===== config.mk =====
export PLATFORM = ihp-sg13g2
export DESIGN_NAME = sha256_w_sched_ctrl
export DESIGN_NICKNAME = d
export VERILOG_FILES = /design/src/rtl/sha256_w_sched_ctrl.sv
export SDC_FILE = /design/constraint.sdc
export NUM_CORES = 2
export LEC_CHECK = 0
export ABC_CLOCK_PERIOD_IN_PS = 2500
export BUFFER_PORTS_ARGS = -buffer_cell sg13g2_buf_4
export CAP_MARGIN = 20
export CORE_AREA = 30 30 366 403
export CTS_BUF_LIST = sg13g2_buf_2 sg13g2_buf_4 sg13g2_buf_8
export DETAILED_ROUTE_END_ITERATION = 16
export DIE_AREA = 0 0 396 433
export HOLD_SLACK_MARGIN = 0.1
export MAX_ROUTING_LAYER = Metal4
export PLACE_DENSITY = 0.8
export SLEW_MARGIN = 30
export SYNTH_ARGS = -nofsm -noshare
export SYNTH_HDL_FRONTEND = slang
export SYNTH_SLANG_ARGS = --single-unit

===== constraint.sdc =====
create_clock -name CLK -period 2.5 [get_ports CLK]
set_input_delay 0.75 -clock CLK [delete_from_list [all_inputs] [get_ports CLK]]
set_output_delay 0.75 -clock CLK [all_outputs]
set_load 0.03 [all_outputs]

===== src/rtl/sha256_w_sched_ctrl.sv =====
// SHA-256 message schedule generator: loads one 512-bit block and streams
// W_0..W_{ROUNDS-1} over a valid/ready handshake from a 16-word sliding window.
module sha256_w_sched_ctrl #(
    parameter int ROUNDS = 64
) (
    input  logic         CLK,
    input  logic         RST,
    input  logic         in_valid,
    output logic         in_ready,
    input  logic [511:0] block_in,
    input  logic         abort,
    output logic         out_valid,
    input  logic         out_ready,
    output logic [31:0]  w_out,
    output logic [5:0]   w_idx,
    output logic         last,
    output logic         busy
);

    localparam logic [0:0] IDLE     = 1'b0;
    localparam logic [0:0] RUN      = 1'b1;
    localparam logic [5:0] LAST_IDX = 6'(ROUNDS - 1);

    logic [0:0]  state_reg;
    logic [5:0]  t_reg;
    logic [31:0] win_reg [16];
    logic [31:0] w_new;
    logic        load;
    logic        xfer;
    logic        shift;

    function automatic logic [31:0] ssig0(input logic [31:0] x);
        return {x[6:0], x[31:7]} ^ {x[17:0], x[31:18]} ^ (x >> 3);
    endfunction

    function automatic logic [31:0] ssig1(input logic [31:0] x);
        return {x[16:0], x[31:17]} ^ {x[18:0], x[31:19]} ^ (x >> 10);
    endfunction

    assign load  = (state_reg == IDLE) && in_valid;
    assign xfer  = (state_reg == RUN) && out_ready;
    assign shift = xfer && !abort;

    // win_reg[0] is W_t; the word entering at slot 15 is W_{t+16}
    assign w_new = ssig1(win_reg[14]) + win_reg[9] + ssig0(win_reg[1]) + win_reg[0];

    always_ff @(posedge CLK or negedge RST) begin
        if (!RST) begin
            state_reg <= IDLE;
            t_reg     <= 6'd0;
        end else if (state_reg == IDLE) begin
            if (in_valid) begin
                state_reg <= RUN;
                t_reg     <= 6'd0;
            end
        end else if (abort) begin
            state_reg <= IDLE;
            t_reg     <= 6'd0;
        end else if (xfer) begin
            if (t_reg == LAST_IDX) begin
                state_reg <= IDLE;
                t_reg     <= 6'd0;
            end else begin
                t_reg <= t_reg + 6'd1;
            end
        end
    end

    generate
        for (genvar gi = 0; gi < 16; gi++) begin : g_win
            always_ff @(posedge CLK or negedge RST) begin
                if (!RST) begin
                    win_reg[gi] <= 32'd0;
                end else if (load) begin
                    win_reg[gi] <= block_in[511 - 32*gi -: 32];
                end else if (shift) begin
                    if (gi < 15) begin
                        win_reg[gi] <= win_reg[(gi < 15) ? gi + 1 : gi];
                    end else begin
                        win_reg[gi] <= w_new;
                    end
                end
            end
        end
    endgenerate

    assign in_ready  = (state_reg == IDLE);
    assign busy      = (state_reg == RUN);
    assign out_valid = (state_reg == RUN);
    assign w_out     = win_reg[0];
    assign w_idx     = t_reg;
    assign last      = (state_reg == RUN) && (t_reg == LAST_IDX);

endmodule


* After elaboration in Yosys (flattened, before gate mapping) *
Index checks and enable logic that the tools add are counted.

word-level totals
  register bits after elaboration = 519
  output and inout bits = 42
  logic and storage cells = 79
  input port bits = 517

operators by class
  multiplexer cells = 42
  reduce and logical (&&, ||, !) cells = 8
  bitwise logic cells = 5
  add/subtract/negate cells = 4
  eq/ne operators = 2

operator list
  operator               count
  $mux W32               32
  $add A32 B32 Y32       3
  $xor A32 B32 Y32       2
  $xor A32 B22 Y32       1
  $xor A32 B29 Y32       1
  $mux W6                5
  $add A6 B1 Y6 const B  1
  $eq A6 B6 Y1 const B   1
  $mux W1                5
  $logic_and A1 B1 Y1    4
  $reduce_bool A2 Y1     2
  $ne A3 B2 Y1 const B   1
  $reduce_and A2 Y1      1
  $logic_not A1 Y1       1
  $not A1 Y1             1

* Longest topological paths before layout *
  depth in word-level cells = 7
  depth in mapped cells = 21
  mapped depth without buffers = 16

* Least setup slack after synthesis *
No wires, ideal clock.

  path type = reg-to-reg
  start = reg win_reg[50] in the netlist's numbering
  end = reg win_reg[10] in the netlist's numbering
  path slack = -0.127 ns
  stages on the path, launching flop included = 19
  data arrival time = 2.502 ns
  required time = 2.375 ns
  library setup time = 0.125 ns
  buffers on the path = 2
  clock period less this slack = 2.627 ns
  cells stage by stage = dfrbpq_1 > buf_8 > xnor2_1 > xnor2_1 > xnor2_1 > xor2_1 > mux2_1 > mux2_2 > a22oi_1 > buf_4 > nor4_2 > o21ai_1 > o21ai_1 > nand3_1 > a221oi_1 > mux2_1 > a221oi_1 > a21o_1 > nand3_1

on the way
  word-level cells in the longest chain between the ends = 7

ends and longest elaborated chain
  element                            RTL line  source
  from (decl)                        26        logic [31:0] win_reg [16];
  from (signal, indexed assignment)  75        win_reg[gi] <= block_in[511 - 32*gi -: 32];
  from (signal, indexed assignment)  78        win_reg[gi] <= win_reg[(gi < 15) ? gi + 1 : gi];
  from (signal, indexed assignment)  80        win_reg[gi] <= w_new;
  $xor A32 B32 Y32                   37        return {x[16:0], x[31:17]} ^ {x[18:0], x[31:19]} ^ (x >> 10);
  $xor A32 B22 Y32 (*)               37
  $add A32 B32 Y32 (*) (3 in a row)  45        assign w_new = ssig1(win_reg[14]) + win_reg[9] + ssig0(win_reg[1]) + win_reg[0];
  $mux W32 (*)                       76        end else if (shift) begin
  $mux W32 (*)                       74        end else if (load) begin

Mark *: on every way between the ends. The rest lies on a longest branch, timed or not. The select of a mux whose other input is x is not followed.
A chain may end at the register's enable or synchronous reset.

* Worst setup path after layout *
  start = reg win_reg[43] in the netlist's numbering
  end = reg win_reg[10] in the netlist's numbering

on the way
  word-level cells in the longest chain between the ends = 6

ends and longest elaborated chain
  element                        RTL line
  $xor A32 B22 Y32               37
  $add A32 B32 Y32 (3 in a row)  45
  $mux W32                       76
  $mux W32                       74

Every way passes these cells. The select of a mux whose other input is x is not followed.

==> metrics.csv <==
stage;metric;value;unit
die;initial_utilization;44.6;%
global_route;globalRouteTotalUtil;18.0;%
global_route;grt_start_max_net_pins;17;
global_route;use_metal4;1.51;%
outcome;status;finished with violations;
clocking;insertion_delay_of_the_later_clocked_pin_in_the_worst_skew_pair;0.39;ns
timing;worst_slack;-0.411;ns
placed_design;gpl.final_weighted_congestion;0.765;
placed_design;sum_of_net_half_perimeters_after_detailed_placement;154000;um
worst_setup_path;critical-path-top-cell-by-count;xnor2_1;
route;drt-vias-per-instance;6.38;
worst_setup_path;crit_chain;xnor2_1, xnor2_1, xnor2_1, xor2_1, mux2_1, mux2_2, a22oi_1, nor4_2, buf_1, o21ai_1, o21ai_1, nand3_1, a221oi_1, mux2_1, a221oi_1, a21o_1, nand3_1;
flow_run;cap_viol_max_count;0;
worst_setup_path;critical_path.max_stage_delay;0.26;ns
synth;synth_cell_types;31;
die;die-width;396;um
synth;yosysWarningCount;1;
route;detailedRoute.firstIterationViolations;2924;
die;pin_count;559;
route;drt_wl_total;179000;um
worst_setup_path;worst_ep_required_time;2.78;ns
timing;report.final.setup_viol;25;
clocking;clk_pin_slew_worst_paths;0.04;ns
final_layout;drive_gt1_share;17.6;%
die;area_inside_the_core_boundary;124000;um2
worst_hold_path;timing.hold.worst.class;reg2reg;
route;detailroute.via_count;32100;
global_route;grt.busiest_layer;Metal2;
global_route;first_global_vias;30600;
final_layout;num-nets-final;5525;
route;routed_wire_length_per_instance;35.6;um
route;detail-route-antenna-nets;0;
clocking;cts_hold_buffers;0;
timing;drv_fanout;1;
synth;yosysTopAreaCellShare;45.9;%
clocking;cts.sinks;519;
die;floorplan.die_area;171000;um2
die;taps;0;
outcome;violations_in_the_final_reports;max-fanout violations, negative setup slack;
synth;synthDominantAreaCellType;dfrbpq_1;
synth;synth_nets;4321;
worst_setup_path;slowest_cell_on_crit_path;a221oi_1;
timing;layout_worst_path_cycle_share;116;%
route;post-route-drc-count;0;
final_layout;flow.area_growth_from_synthesis;28.2;%
global_route;grtUsagemetal2;32.1;%
final_layout;num_antenna_cells;0;
clocking;numCtsBuffers;82;
timing;finalWorstPathRequiredPeriod;2.91;ns
clocking;cts_max_path_buffers;3;
final_layout;fill_cells;6611;
worst_setup_path;path_max_fanout;3;
worst_setup_path;arrival;3.19;ns
timing;fmax;344;MHz
route;drt_first_pass_iters;5;
clocking;htree_num_levels;4;
worst_setup_path;worstSetupPathType;reg2reg;
synth;synthFlopType;dfrbpq_1;
timing;timing.final.hold_violations;0;
global_route;groute.layer.metal3.usage;20.0;%
synth;seq_area_frac_synth;45.9;%
global_route;initial_antenna_violation_count;0;
timing;worstMarginPinSlew;0.364;ns
timing;max-slew-margin-rel;85.5;%
worst_setup_path;worst_setup_path_start_kind;flop;
synth;post_synth.cell_area_avg;14.6;um2
synth;netlist_area;55400;um2
placed_design;dp_slack;-0.276;ns
timing;clk_skew;0.0212;ns
final_layout;largest_reg_flops;480;
synth;synth.top_cells.by_count;o21ai_1 (585), nand2_1 (583), a21oi_1 (558);
synth;post_synth_inst_count;3804;
worst_setup_path;setup.worst_path.end_class;flop;
synth;synth_top_cells_by_area;dfrbpq_1 (46%), o21ai_1 (9.6%), a21oi_1 (9.1%);
global_route;grt_remaining_overflow;0;
synth;ys_seq_elements;519;
synth;synth_most_common_cell;o21ai_1;
clocking;tritoncts_clock_tree;done;
timing;rsz_0062_raised_after_global_routing;yes;
die;die-height;433;um
die;std_cell_rows;98;
placed_design;buffers_on_ports;558;
timing;timing.final.max_slew_violations;0;
global_route;grt_pass1_wl;250000;um
clocking;cell_at_the_root_of_the_clock_tree;buf_8;
==> through the flow <==
| step | cell area, um2 | hold WS (ns) | cells | TNS [ns] | util, % |
|---|---|---|---|---|---|
| global placement | 68300 | 0.271 | 4886 | -1.63 | 54.9 |
| finish | 71100 | 0.285 | 5022 | -4.23 | 57.2 |
| CTS | 71000 | 0.285 | 5023 | -2.10 | 57.1 |
| detailed placement | 68300 | 0.276 | 4891 | -3.34 | 55.0 |
| floorplan | 55400 | 0.262 | 3804 | -0.115 | - |
| global route | 71100 | 0.295 | 5022 | -7.99 | 57.2 |
==> cell type report <==
| class | instances | area [um2] | area share [%] |
|---|---|---|---|
| Multi-Input combinational cell | 2851 | 26900 | 37.9 |
| Sequential cell | 519 | 25400 | 35.8 |
| Timing Repair Buffer | 1529 | 16300 | 22.9 |
| Clock inverter | 1 | 5.44 | 0.00766 |
| Inverter | 25 | 136 | 0.192 |
| Clock buffer | 97 | 2290 | 3.22 |
==> per-layer routing <==
metal / vias to the layer above / wire, um
Metal5: - / 0
Metal2: 14900 / 86700
Metal1: 15500 / -
Metal3: 1725 / 76500
Metal4: 0 / 15800
==> what timing repair did <==
action	in CTS	in global routing
gates resized for setup	33	17
setup buffers	35	7
pin swaps	53	48
endpoints found under the setup margin	21	27
==> kinds of logic (layout without fill, tap and decap cells) <==
family	count (synthesis)	after routing	synth area share, %
AOI/OAI and AO/OA	1216	1216	20.4
xor gates and xnor gates	298	298	7.80
buffers and inverters	434	1652	5.79
DFF	519	519	45.9
muxes	21	21	0.691
and+or+nand+nor	1316	1316	19.4
==> critical path, delay by kind of cell (launching register included) <==
family | cells | cell delay, ns
buffers and inverters | 1 | 0.13
AO/OA/AOI/OAI | 6 | 0.94
XOR/XNOR | 4 | 0.66
flip-flops | 1 | 0.19
multiplexers | 3 | 0.47
AND/OR/NAND/NOR | 3 | 0.44
==> final timing paths <==
kind                         startpoint            to  slack, ns  cells past startpoint
setup / recovery            win_reg[43]   win_reg[10]      -0.41                     17
setup reg to reg            win_reg[43]   win_reg[10]      -0.41                     17
min in group asynchronous           RST  win_reg[109]       0.61                      1
hold / removal             win_reg[434]  win_reg[434]       0.28                      2
max in group asynchronous           RST   win_reg[44]       1.02                      4
hold reg to reg            win_reg[434]  win_reg[434]       0.28                      2
==> cell usage in the layout (no fill, tap or decap), types with 96 or more instances in the layout <==
master | Yosys | layout
a21oi_1 | 558 | 546
buf_1 | 383 | 787
buf_8 | 2 | 136
and2_1 | 498 | 498
o21ai_1 | 585 | 585
buf_2 | 19 | 130
nand2_1 | 583 | 576
xnor2_1 | 229 | 229
nor2_1 | 101 | 96
dfrbpq_1 | 519 | 510
buf_4 | 5 | 569
Power is not shown: default switching activity piles up to over one toggle a cycle in this logic, so the estimate is an artifact.
